--- src/rtl/cfg_chain_loader_pkg.sv ---
// Shared types and CRC-16-CCITT helper for the configuration chain loader.
package cfg_chain_loader_pkg;

    localparam logic [15:0] CRC_POLY = 16'h1021;
    localparam logic [15:0] CRC_INIT = 16'hFFFF;

    typedef enum logic [2:0] {
        ST_IDLE,
        ST_LOAD,
        ST_VERIFY,
        ST_DONE,
        ST_ERROR
    } state_e;

    // One MSB-first bit-serial step of CRC-16-CCITT.
    function automatic logic [15:0] crc16_step(input logic [15:0] crc, input logic bit_in);
        logic fb;
        fb = crc[15] ^ bit_in;
        return {crc[14:0], 1'b0} ^ (fb ? CRC_POLY : 16'h0000);
    endfunction

endpackage

--- src/rtl/cfg_chain_loader_crc16.sv ---
// Bit-serial CRC-16-CCITT accumulator; clear reloads the seed and wins over en.
module crc16_serial #(
    parameter logic [15:0] INIT = 16'hFFFF
) (
    input  logic        clk,
    input  logic        rst,
    input  logic        clear,
    input  logic        en,
    input  logic        bit_in,
    output logic [15:0] crc
);
    import cfg_chain_loader_pkg::*;

    logic [15:0] crc_q;

    // NOTE: state registers are written with non-blocking assignments only, so every
    // always_ff samples the pre-edge value of every other register.
    always_ff @(posedge clk) begin
        if (rst) begin
            crc_q <= INIT;
        end else if (clear) begin
            crc_q <= INIT;
        end else if (en) begin
            crc_q <= crc16_step(crc_q, bit_in);
        end
    end

    assign crc = crc_q;

endmodule

--- src/rtl/cfg_chain_loader.sv ---
// Shifts a byte-streamed bitstream into the serial config chain, recirculates it once
// to CRC-check the readback, and holds the fabric in reset until the check passes.
module cfg_chain_loader #(
    parameter int unsigned CHAIN_LEN = 176,
    parameter int unsigned CNT_W     = 8,
    parameter logic [15:0] CRC_INIT  = 16'hFFFF
) (
    input  logic       clk,
    input  logic       rst,
    input  logic       start,
    input  logic       abort,
    input  logic [7:0] s_data,
    input  logic       s_valid,
    output logic       s_ready,
    output logic       prog_en,
    output logic       prog_in,
    input  logic       prog_out,
    output logic       fabric_rst,
    output logic       busy,
    output logic       done,
    output logic       crc_err
);
    import cfg_chain_loader_pkg::*;

    localparam logic [CNT_W-1:0] LAST_BIT = CNT_W'(CHAIN_LEN - 1);

    state_e           state_q, state_d;
    logic [CNT_W-1:0] bit_cnt_q, bit_cnt_d;
    logic [7:0]       buf_q, buf_d;
    logic [2:0]       idx_q, idx_d;
    logic             buf_vld_q, buf_vld_d;
    logic             busy_q, done_q, crc_err_q, fabric_rst_q;

    logic             ld_shift, rb_shift, last_bit;
    logic             ld_clear, rb_clear;
    logic [15:0]      crc_ld, crc_rb;

    assign ld_shift = (state_q == ST_LOAD) && buf_vld_q;
    assign rb_shift = (state_q == ST_VERIFY);
    assign last_bit = (bit_cnt_q == LAST_BIT);

    assign s_ready    = (state_q == ST_LOAD) && !buf_vld_q;
    assign prog_en    = ld_shift || rb_shift;
    assign prog_in    = ld_shift ? buf_q[idx_q] : (rb_shift ? prog_out : 1'b0);
    assign busy       = busy_q;
    assign done       = done_q;
    assign crc_err    = crc_err_q;
    assign fabric_rst = fabric_rst_q;

    // NOTE: every signal written here gets a default first, so no path leaves it
    // unassigned and no latch is inferred.
    always_comb begin
        state_d   = state_q;
        bit_cnt_d = bit_cnt_q;
        buf_d     = buf_q;
        idx_d     = idx_q;
        buf_vld_d = buf_vld_q;
        ld_clear  = 1'b0;
        rb_clear  = 1'b0;

        case (state_q)
            ST_IDLE, ST_DONE, ST_ERROR: begin
                if (start) begin
                    state_d   = ST_LOAD;
                    bit_cnt_d = '0;
                    buf_vld_d = 1'b0;
                    idx_d     = 3'd0;
                    ld_clear  = 1'b1;
                end
            end
            ST_LOAD: begin
                if (ld_shift) begin
                    bit_cnt_d = bit_cnt_q + 1'b1;
                    idx_d     = idx_q + 3'd1;
                    if (idx_q == 3'd7) begin
                        buf_vld_d = 1'b0;
                    end
                    // Final chain bit: drop the rest of the byte and start readback.
                    if (last_bit) begin
                        state_d   = ST_VERIFY;
                        bit_cnt_d = '0;
                        buf_vld_d = 1'b0;
                        idx_d     = 3'd0;
                        rb_clear  = 1'b1;
                    end
                end else if (s_valid) begin
                    buf_d     = s_data;
                    idx_d     = 3'd0;
                    buf_vld_d = 1'b1;
                end
            end
            ST_VERIFY: begin
                bit_cnt_d = bit_cnt_q + 1'b1;
                if (last_bit) begin
                    bit_cnt_d = '0;
                    state_d   = (crc16_step(crc_rb, prog_out) == crc_ld) ? ST_DONE : ST_ERROR;
                end
            end
            default: state_d = ST_IDLE;
        endcase

        if (abort && (state_q == ST_LOAD || state_q == ST_VERIFY)) begin
            state_d   = ST_IDLE;
            bit_cnt_d = '0;
            buf_vld_d = 1'b0;
            idx_d     = 3'd0;
        end
    end

    // Status outputs are registered from the next state so they line up with it.
    always_ff @(posedge clk) begin
        if (rst) begin
            state_q      <= ST_IDLE;
            bit_cnt_q    <= '0;
            buf_q        <= 8'h00;
            idx_q        <= 3'd0;
            buf_vld_q    <= 1'b0;
            busy_q       <= 1'b0;
            done_q       <= 1'b0;
            crc_err_q    <= 1'b0;
            fabric_rst_q <= 1'b1;
        end else begin
            state_q      <= state_d;
            bit_cnt_q    <= bit_cnt_d;
            buf_q        <= buf_d;
            idx_q        <= idx_d;
            buf_vld_q    <= buf_vld_d;
            busy_q       <= (state_d == ST_LOAD) || (state_d == ST_VERIFY);
            done_q       <= (state_d == ST_DONE);
            crc_err_q    <= (state_d == ST_ERROR);
            fabric_rst_q <= (state_d != ST_DONE);
        end
    end

    crc16_serial #(.INIT(CRC_INIT)) u_crc_ld (
        .clk    (clk),
        .rst    (rst),
        .clear  (ld_clear),
        .en     (ld_shift),
        .bit_in (prog_in),
        .crc    (crc_ld)
    );

    crc16_serial #(.INIT(CRC_INIT)) u_crc_rb (
        .clk    (clk),
        .rst    (rst),
        .clear  (rb_clear),
        .en     (rb_shift),
        .bit_in (prog_out),
        .crc    (crc_rb)
    );

endmodule

--- config.mk ---
export PLATFORM = ihp-sg13g2
export DESIGN_NAME = cfg_chain_loader
export DESIGN_NICKNAME = d
export VERILOG_FILES = /design/src/rtl/cfg_chain_loader_pkg.sv /design/src/rtl/cfg_chain_loader_crc16.sv /design/src/rtl/cfg_chain_loader.sv
export SDC_FILE = /design/constraint.sdc
export NUM_CORES = 1
export LEC_CHECK = 0
export BUFFER_PORTS_ARGS = -buffer_cell sg13g2_buf_4
export CAP_MARGIN = 20
export CORE_ASPECT_RATIO = 0.6
export CORE_MARGIN = 24
export CORE_UTILIZATION = 55
export DETAILED_ROUTE_END_ITERATION = 8
export PLACE_DENSITY = 0.76
export SYNTH_ARGS = -nofsm -noshare
export SYNTH_HDL_FRONTEND = slang
export SYNTH_HIERARCHICAL = 1
export SYNTH_SLANG_ARGS = --single-unit
--- constraint.sdc ---
create_clock -name clk -period 1.85 [get_ports clk]
set_input_delay 0.0925 -clock clk [delete_from_list [all_inputs] [get_ports clk]]
set_output_delay 0.0925 -clock clk [all_outputs]
set_load 0.02 [all_outputs]
==> summary.md, run 1 <==
| Metric | Value |
|---|---|
| Max Cap Violations | 0 |
| Die Footprint | 0.0227 mm² |
| Clk sink count | 58 |
| Clock tree skew after final layout | 0.00268 ns |
| Antenna violations before repair | 0 |
| Gate count after technology mapping | 348 |
| Worst Setup Slack, final | 0.349 ns |
| Type of element launching the critical path | flip-flop |
| Overflow left after global routing | 0 |
| Worst Tran Pin Value | 0.401 ns |
| Die extent in x | 179 µm |
| Combined area of all synthesized cells | 0.00567 mm² |
| Via density | 5.54 |
| Req. time, crit path | 2.06 ns |
| Critical-path cell list | nand2b_1, nand2b_1, inv_1, nand2_1, o21ai_1, xnor2_1, xnor2_1, a21o_1 |
| Final std cells w/o fill | 456 |
| Slowest stage cell on the critical path | sg13g2_dfrbpq_1 |
| Final setup violating endpoints | 0 |
| Endpoints failing hold | 0 |
| Via count of the routed design | 2,527 |
| Setup repair after global routing missed its margin | false |
| Clock tree from TritonCTS | done |
| Delay of the slowest cell on the worst path | 0.24 ns |
| Worst hold slack | 0.0355 ns |
| Global-route usage over all layers | 6.30% |
| Height of the chip | 127 µm |
| Area used by sequential logic in the layout | 0.00284 mm² |
| Fraction of layout instances using a drive strength above 1 | 10.1% |
| Clk Latency, worst-skew pair | 0.33 ns |
| Number of inserted diodes | 0 |
| DRT antenna net count | 0 |
| Total core area | 0.00987 mm² |
| Number of buffers on the longest clock path | 2 |
| Number of rows in the core area | 20 |
| YS warnings | 5 |
| Resized cells post-CTS | 0 |
| Footprint of the multi-input gates | 0.00256 mm² |
| Inserted Clock Buffers | 17 |
| Worst Setup Slack post-DPL | 0.396 ns |
| Inserted tap cell count | 0 |
| Initial DRC count | 93 |
| NumNets Final | 466 |
| Number of primary I/O pins | 21 |
| Critical Path AT | 1.72 ns |
| Clock period minus worst slack | 1.50 ns |
| Power Total | 2.78 mW |
| Worst slew margin relative to its limit | 84.0% |
| Area leader, netlist | sg13g2_dfrbpq_1 |
| Power Dens Cells | 404 mW/mm² |
| Top delay family on crit path | simple AND/OR/NAND/NOR gates |
| Setup Crit Path Kind | reg -> reg |
| Violations in the final reports | fanout limit |
| Syn-to-layout area delta | 21.4% |
| Routability cong. | 0.466 |
| Inst Count DP | 424 |
| Routed len/inst | 21.4 µm |
| DRC viols | 0 |
| Share of Yosys cell area claimed by the top area cell type | 50.1% |
| Synth unique cells | 35 |
| Flop and latch count out of synthesis | 58 |
| Sum of Metal3 wire segment lengths after detailed routing | 4780 µm |
| Critical Path Fanout Max | 8 |
| Pins over their fanout limit | 1 |
| HPWL reported at the end of detailed placement | 7390 µm |
| Maximum number of pins on one net before global-route repair | 17 |
| FILL cells | 453 |
| Worst Hold Class | in -> reg |
| Status | finished, violations left |
| Starting density of the core | 57.4% |
| Avg Synthesized Cell Area | 16.3 µm² |
| Number of buffer and inverter stages on the critical path | 1 |
| Ratio of final minimum period to clock period | 81.1% |
| Leading cell types by total area after synthesis | sg13g2_dfrbpq_1, sg13g2_nand2_1, sg13g2_nand2b_1 |
| Via count of the first global-routing pass | 2,627 |
| Pins Over Slew Limit | 0 |
| Leak | 232 nW |
| Wire length of the first global-routing pass | 15,800 µm |
| Clock-pin transition on the worst setup and hold timing paths | 0.03 ns |
| Routed Wire Length | 9740 µm |
| Root Buffer Master | sg13g2_buf_4 |
| Sum of Metal4 wire segment lengths after detailed routing | 232 µm |
| Metal2 Wirelength | 4700 µm |
| Worst vdd ir | 8.12 mV |
| Number of port buffers | 20 |
| Detailed-router iteration count before antenna repair | 4 |
| Sum of negative setup slack | 0 ns |
| Proportion of synthesized chip area in sequential cells | 50.1% |
| Number of levels the H-tree was split into | 4 |
| Kind of end point of the critical path | flip-flop |
| FMAX | 666 MHz |
logic make-up (layout without fill, tap and decap cells):
logic type / count (synthesis) / in the layout / synth area share [%]
multiplexers: 3 / 3 / 1.67
other: 3 / 58 / 0.384
XOR/XNOR: 29 / 29 / 7.43
flip-flops: 58 / 58 / 50.1
AO/OA/AOI/OAI: 55 / 55 / 9.51
AND/OR/NAND/NOR: 171 / 171 / 26.5
buffers and inverters: 29 / 82 / 4.32
worst paths after layout:
check	start	end	slack [ns]	depth (start not counted)
worst max-delay path	state_q[2]$_SDFF_PP0_	u_crc_ld/crc[12]$_SDFFE_PP1P_	0.35	8
worst min-delay path	rst	done$_SDFF_PP0_	0.04	4
worst max register to register	state_q[2]$_SDFF_PP0_	u_crc_ld/crc[12]$_SDFFE_PP1P_	0.35	8
worst min register to register	buf_q[6]$_SDFFE_PP0P_	buf_q[6]$_SDFFE_PP0P_	0.30	2
metal layers:
| metal | track usage [%] | part of all wire [%] |
|---|---|---|
| Metal2 | 14.2 | 48 |
| Metal3 | 11.3 | 49 |
| Metal4 | 0 | 2.4 |
| Metal5 | 0 | 0.25 |
Yosys cell counts:
cell type	n
sg13g2_buf_1	7
sg13g2_and4_1	1
sg13g2_nor2b_1	6
sg13g2_or4_1	1
sg13g2_and3_2	1
sg13g2_nand3_1	30
sg13g2_nand2_1	54
sg13g2_buf_4	1
sg13g2_nor2_2	2
sg13g2_or3_1	1
sg13g2_a21oi_2	2
sg13g2_buf_8	2
sg13g2_and2_1	5
sg13g2_mux2_1	1
sg13g2_dfrbpq_1	58
sg13g2_nor4_2	1
sg13g2_nand4_1	6
sg13g2_or2_1	1
sg13g2_and3_1	2
sg13g2_a21o_1	5
sg13g2_a22oi_1	6
sg13g2_inv_1	11
sg13g2_nand2b_1	35
sg13g2_nand3b_1	3
sg13g2_tiehi	3
sg13g2_o21ai_1	19
sg13g2_nor2b_2	1
sg13g2_a21oi_1	23
sg13g2_nor3_2	2
sg13g2_mux4_1	2
sg13g2_nor2_1	17
sg13g2_nor3_1	2
sg13g2_xnor2_1	15
sg13g2_xor2_1	14
sg13g2_buf_2	8
cells in the final DEF, fill, tap and decap left out, types with 17 or more instances in the layout:
cell type	count
sg13g2_inv_1	17
sg13g2_buf_4	21
sg13g2_dfrbpq_1	58
sg13g2_buf_1	19
sg13g2_nor2_1	17
sg13g2_a21oi_1	23
sg13g2_o21ai_1	19
sg13g2_nand2_1	54
sg13g2_tiehi	58
sg13g2_nand3_1	30
sg13g2_nand2b_1	35
area by class of cell:
class	instances	share of cell area (%)
clock inverter	6	0.475
tie	58	6.12
inverter	11	0.870
sequential	58	41.3
clock buffer	17	5.70
multi-input combinational	258	37.2
timing repair buffer	48	8.36
sequential cells by signal, summed over array words and instances, names as in the netlist, 3 cells and up:
signal	flops
bit_cnt_q	8
buf_q	8
idx_q	3
state_q	3
u_crc_ld/crc	16
u_crc_rb/crc	16
worst min-delay path, cell delays in order:
cell and delay, ns:
sg13g2_buf_4 0.09, sg13g2_nor2_1 0.04, sg13g2_nand3_1 0.06, sg13g2_nand2_1 0.05
per-stage QoR:
step,util (%),instance area [µm²]
floorplan,-,6070
global placement,63.9,6310
detailed placement,63.9,6310
CTS,69.7,6880
global route,69.7,6880
finish,69.7,6880
where the power goes:
part	switching [mW]	total (mW)	internal, mW
clock network	0.367	1.03	0.660
logic	0.0773	0.133	0.0555
registers	0.00754	1.62	1.61
total	0.452	2.78	2.33
repair_timing:
action / in CTS / in global routing
hold endpoints to repair: 9 / 0
setup buffers: 0 / 0
hold buffers: 9 / 0
setup endpoints to repair: 0 / 0
Power figures use the tool's default switching activity.
==> run 2: changes to the inputs <==
--- a/config.mk
+++ b/config.mk
@@ -9,9 +9,9 @@
 export CAP_MARGIN = 20
 export CORE_ASPECT_RATIO = 0.6
 export CORE_MARGIN = 24
-export CORE_UTILIZATION = 55
+export CORE_UTILIZATION = 54
 export DETAILED_ROUTE_END_ITERATION = 8
-export PLACE_DENSITY = 0.76
+export PLACE_DENSITY = 0.78
 export SYNTH_ARGS = -nofsm -noshare
 export SYNTH_HDL_FRONTEND = slang
 export SYNTH_HIERARCHICAL = 1
==> constraint.sdc (replaced) <==
create_clock -name clk -period 1.2 [get_ports clk]
set_input_delay 0.06 -clock clk [delete_from_list [all_inputs] [get_ports clk]]
set_output_delay 0.06 -clock clk [all_outputs]
set_load 0.02 [all_outputs]
==> run 2 against run 1 <==
The flow finishes with violations (fanout limit, setup timing). Sequential cell count stayed put. Critical path depth is 2 lower. Clock skew is 0.0023 ns higher. Clock-buffer cell count is 9 higher. Sequential power is 54% higher. Via count is 5.4% higher. Clock power is 64% higher. Critical endpoint is now prog_in. Largest power group unchanged.
==> summary.md, run 2 (synthesis gave the netlist of run 1 again) <==
| Metric | Value |
|---|---|
| Status | finished, violations left |
| Violations in the final reports | fanout limit, setup timing |
| Clk Latency, worst-skew pair | 0.33 ns |
| Setup Crit Path Kind | reg -> out |
| Clock tree skew after final layout | 0.00497 ns |
| Critical Path AT | 1.21 ns |
| Via count of the routed design | 2,664 |
| Post-route cell area | 0.00739 mm² |
| Via count of the first global-routing pass | 2,647 |
| Number of port buffers | 20 |
| Antenna violations before repair | 0 |
| Routability cong. | 0.475 |
| Final setup violating endpoints | 4 |
| Number of buffers on the longest clock path | 2 |
| Reg-to-Reg Start | idx_q[0]$_SDFFE_PP0P_ |
| Routed len/inst | 19.4 µm |
| Number of primary I/O pins | 21 |
| Die extent in x | 180 µm |
| FMAX | 789 MHz |
| Launch point of the worst hold path | prog_out |
| Min-Delay Endpoint | u_crc_rb/crc[0]$_SDFFE_PP1P_ |
| Root Buffer Master | sg13g2_buf_4 |
| DRT antenna net count | 0 |
| Starting density of the core | 56.8% |
| Final std cells w/o fill | 511 |
| Type of element launching the critical path | flip-flop |
| Clock period minus worst slack | 1.27 ns |
| Pins Over Slew Limit | 0 |
| Clock-pin transition on the worst setup and hold timing paths | 0.03 ns |
| Minimum setup slack among reg-to-reg paths | -0.05 ns |
| Wire length of the first global-routing pass | 15,400 µm |
| Commonest non-fill, non-tap cell in the layout | sg13g2_tiehi |
| Clock tree from TritonCTS | done |
| Initial DRC count | 110 |
| Kind of end point of the critical path | primary output |
| Worst Hold Class | in -> reg |
| Die Footprint | 0.0230 mm² |
| Cell depth of the worst flop-to-flop path | 7 |
| Power Total | 4.42 mW |
| Ratio of final minimum period to clock period | 106% |
| Inst Count DP | 450 |
| FF-to-FF End | u_crc_ld/crc[12]$_SDFFE_PP1P_ |
| Number of inserted diodes | 0 |
| Number of rows in the core area | 20 |
| Area post-placement | 0.00651 mm² |
| Leak | 211 nW |
| Worst Tran Pin Value | 0.193 ns |
| Number of cells on the worst hold path | 4 |
| Critical-path cell list | mux4_1, nor2b_2, a21oi_2, o21ai_1, buf_2, buf_8 |
| Req. time, crit path | 1.14 ns |
| Fraction of layout instances using a drive strength above 1 | 15.5% |
| Via density | 5.21 |
| Max Cap Violations | 0 |
| FILL cells | 458 |
| Endpoints failing hold | 0 |
| Most used cells in the layout excluding fill and tap cells | sg13g2_tiehi, sg13g2_buf_1, sg13g2_nand2_1 |
| Global-route usage over all layers | 5.86% |
| Slowest stage cell on the critical path | sg13g2_dfrbpq_2 |
| NumNets Final | 512 |
| Routed Wire Length | 9900 µm |
| Inserted tap cell count | 0 |
| HPWL reported at the end of detailed placement | 7310 µm |
| Pins over their fanout limit | 1 |
| Worst hold slack | 0.118 ns |
| Critical Path Fanout Max | 3 |
| Delay of the slowest cell on the worst path | 0.20 ns |
| Maximum number of pins on one net before global-route repair | 17 |
| DRC viols | 0 |
| Height of the chip | 127 µm |
| Detailed-router iteration count before antenna repair | 4 |
| Power Dens Cells | 598 mW/mm² |
| Worst vdd ir | 8.00 mV |
| Number of levels the H-tree was split into | 4 |
| Syn-to-layout area delta | 30.5% |
| Worst Setup Slack, final | -0.0680 ns |
| Worst slew margin relative to its limit | 92.3% |
| Clk sink count | 58 |
| Total core area | 0.00998 mm² |
| Setup repair after global routing missed its margin | true |
| Inserted Clock Buffers | 17 |
| Overflow left after global routing | 0 |
run 2: cell types whose count changed in the layout (fill, tap and decap cells not counted), sizes merged:
| cell | previous run | this run |
|---|---|---|
| buf | 56 | 110 |
| dlygate4sd3 | 9 | 10 |
run 2: repair_timing:
item / in CTS / in global routing
gates resized for setup: 3 / 27
cloned: 0 / 0
endpoints found under the setup margin: 4 / 52
pin swaps: 6 / 10
setup buffers: 1 / 18
hold buffers: 10 / 0
endpoints found under the hold margin: 11 / 0
run 2: report_power, final:
part	internal (mW)	total (mW)	switching, mW
registers	2.49	2.50	0.0104
clock network	1.10	1.69	0.590
logic	0.106	0.231	0.125
run 2: layout make-up:
cell class              count  area [µm²]  share of cell area, %
multi-input cells         258        2580                   34.9
clock inverters             6        32.7                  0.442
inverters                  11        61.7                  0.835
repair buffers             94         980                   13.3
tie cells                  58         421                   5.69
flip-flops and latches     58        2860                   38.7
clock buffers              26         457                   6.19
run 2: worst max-delay path by stage:
stage,depth (start not counted),from,endpoint
2_1_floorplan,8,idx_q[0]$_SDFFE_PP0P_,u_crc_ld/crc[12]$_SDFFE_PP1P_
5_1_grt,6,idx_q[0]$_SDFFE_PP0P_,prog_in
6_report,6,idx_q[0]$_SDFFE_PP0P_,prog_in
4_1_cts,6,idx_q[0]$_SDFFE_PP0P_,prog_in
3_5_place_dp,7,idx_q[0]$_SDFFE_PP0P_,u_crc_ld/crc[12]$_SDFFE_PP1P_
3_3_place_gp,7,idx_q[0]$_SDFFE_PP0P_,u_crc_ld/crc[12]$_SDFFE_PP1P_
run 2: per-stage QoR:
stage                     TNS [ns]  setup slack [ns]  utilization (%)
final                       -0.183           -0.0680             74.1
after global routing        -0.753            -0.153             74.1
after CTS                   -0.121           -0.0757             72.0
after detailed placement    -0.166           -0.0795             65.2
after global placement     -0.0876           -0.0442             65.2
after floorplan             -0.455            -0.171                -
run 2: worst max-delay path, delay by kind of cell, from the launching register on:
kind	cells	cell delay [ns]
compound gates	2	0.18
buf+inv	2	0.19
flops	1	0.20
mux	1	0.20
simple gates	1	0.11
run 2: routing by layer:
| layer | track usage, % | vias up | routed length (µm) |
|---|---|---|---|
| Metal1 | - | 1461 | - |
| Metal2 | 13.3 | 1144 | 4970 |
| Metal3 | 10.4 | 59 | 4660 |
| Metal4 | 0 | 0 | 271 |
| Metal5 | 0 | - | 0 |
==> run 3: changes to the inputs <==
--- a/config.mk
+++ b/config.mk
@@ -12,7 +12,9 @@
 export CORE_UTILIZATION = 54
 export DETAILED_ROUTE_END_ITERATION = 8
 export PLACE_DENSITY = 0.78
+export RECOVER_POWER = 100
 export SYNTH_ARGS = -nofsm -noshare
 export SYNTH_HDL_FRONTEND = slang
 export SYNTH_HIERARCHICAL = 1
 export SYNTH_SLANG_ARGS = --single-unit
+export TNS_END_PERCENT = 1
==> run 3 against run 2 <==
Clock power about the same. Largest cell class unchanged. Global-route usage is 0.20 points higher. The flow still finishes with violations (fanout limit, setup timing). Sequential share of layout area rose by 1.2 points. Total power shrank 0.15%. Highest routed layer unchanged.
==> summary.md, run 3 (synthesis gave the netlist of run 1 again) <==
| Metric | Value |
|---|---|
| Status | finished, violations left |
| Violations in the final reports | fanout limit, setup timing |
| Detailed-router iteration count before antenna repair | 4 |
| Ratio of final minimum period to clock period | 109% |
| Number of rows in the core area | 20 |
| Pins over their fanout limit | 1 |
| Root Buffer Master | sg13g2_buf_4 |
| Metal2 Wirelength | 4840 µm |
| Worst slew margin relative to its limit | 91.0% |
| Max Cap Violations | 0 |
| Fraction of layout instances using a drive strength above 1 | 11.7% |
| Worst Hold Class | in -> reg |
| Clock period minus worst slack | 1.31 ns |
| Endpoints failing hold | 0 |
| Worst hold slack | 0.0948 ns |
| Kind of end point of the critical path | primary output |
| DRC viols | 0 |
| Wire length of the first global-routing pass | 15,700 µm |
| Number of levels the H-tree was split into | 4 |
| Commonest non-fill, non-tap cell in the layout | sg13g2_tiehi |
| Clk Latency, worst-skew pair | 0.34 ns |
| Die Footprint | 0.0230 mm² |
| Number of inserted diodes | 0 |
| Number of primary I/O pins | 21 |
| Power Dens Cells | 619 mW/mm² |
| Post-CTS Setup Inserts | 0 |
| Total core area | 0.00998 mm² |
| FMAX | 766 MHz |
| Starting density of the core | 56.8% |
| Highest routed layer | Metal4 |
| Critical Path AT | 1.25 ns |
| NumNets Final | 487 |
| Sum of Metal3 wire segment lengths after detailed routing | 4580 µm |
| Setup repair after global routing missed its margin | true |
| Req. time, crit path | 1.14 ns |
| Leak | 223 nW |
| Initial DRC count | 118 |
| Routed Wire Length | 9680 µm |
| Final setup violating endpoints | 14 |
| Clock tree skew after final layout | 0.00699 ns |
| Area post-placement | 0.00648 mm² |
| Setup Crit Path Kind | reg -> out |
| Worst Setup Slack, final | -0.106 ns |
| Sum of Metal4 wire segment lengths after detailed routing | 264 µm |
| Syn-to-layout area delta | 25.9% |
| Pins Over Slew Limit | 0 |
| Global-route usage over all layers | 6.06% |
| Height of the chip | 127 µm |
| Sum of negative setup slack | -0.410 ns |
| Antenna violations before repair | 0 |
| Inserted Clock Buffers | 17 |
| Worst vdd ir | 8.67 mV |
| Most used cells in the layout excluding fill and tap cells | sg13g2_tiehi, sg13g2_dfrbpq_1, sg13g2_nand2_1 |
| Worst Setup Slack post-DPL | -0.128 ns |
| HPWL reported at the end of detailed placement | 7540 µm |
| Inserted tap cell count | 0 |
| Via count of the routed design | 2,559 |
| Post-route cell area | 0.00713 mm² |
| Clk sink count | 58 |
| Number of buffers on the longest clock path | 2 |
| Die extent in x | 180 µm |
| Via density | 5.27 |
| Maximum number of pins on one net before global-route repair | 17 |
| Routability cong. | 0.475 |
| Via count of the first global-routing pass | 2,652 |
| Routed len/inst | 19.9 µm |
| Number of port buffers | 20 |
| Clock tree from TritonCTS | done |
| Overflow left after global routing | 0 |
| Power Total | 4.42 mW |
| Worst Tran Pin Value | 0.226 ns |
| Critical Path Fanout Max | 3 |
| Clock-pin transition on the worst setup and hold timing paths | 0.03 ns |
| DRT antenna net count | 0 |
| Type of element launching the critical path | flip-flop |
-- run 3: what timing repair did --
item	in CTS	in global routing
setup endpoints to repair	5	38
hold endpoints to repair	13	0
gates resized for setup	3	10
hold buffers	10	0
pin swaps	7	2
-- run 3: per-stage QoR --
step	std cells	utilization, %
after floorplan	403	-
after global placement	444	65.0
after detailed placement	444	65.0
after CTS	486	71.7
after global routing	486	71.5
final	486	71.5
-- run 3: worst paths after layout --
check / from / endpoint / slack, ns / depth (start not counted)
worst max-delay path: idx_q[0]$_SDFFE_PP0P_ / prog_in / -0.11 / 6
worst min-delay path: start / state_q[1]$_SDFF_PP0_ / 0.09 / 4
worst max register to register: idx_q[0]$_SDFFE_PP0P_ / u_crc_ld/crc[5]$_SDFFE_PP1P_ / -0.09 / 7
worst min register to register: buf_q[7]$_SDFFE_PP0P_ / buf_q[7]$_SDFFE_PP0P_ / 0.31 / 2
-- run 3: final cells by class --
type,count,area (µm²)
fill,476,2850
timing repair buffer,69,751
clock buffer,26,457
tie,58,421
inverter,11,61.7
clock inverter,6,32.7
multi-input combinational,258,2560
sequential,58,2840
-- run 3: critical path, cell delays in order (launching register included) --
cell             delay, ns
sg13g2_dfrbpq_2       0.20
sg13g2_mux4_1         0.20
sg13g2_nor2b_2        0.11
sg13g2_a21oi_2        0.04
sg13g2_o21ai_1        0.17
sg13g2_buf_2          0.13
sg13g2_buf_8          0.07
-- run 3: layer usage --
metal / up-vias / global-route usage (%)
Metal5: - / 0
Metal4: 0 / 0.0600
Metal3: 50 / 10.2
Metal2: 1093 / 14.5
Metal1: 1416 / -
-- run 3: report_power, final --
part | internal (mW) | total, mW | switching (mW)
combinational | 0.0951 | 0.220 | 0.125
clock | 1.10 | 1.70 | 0.597
sequential | 2.49 | 2.50 | 0.0103
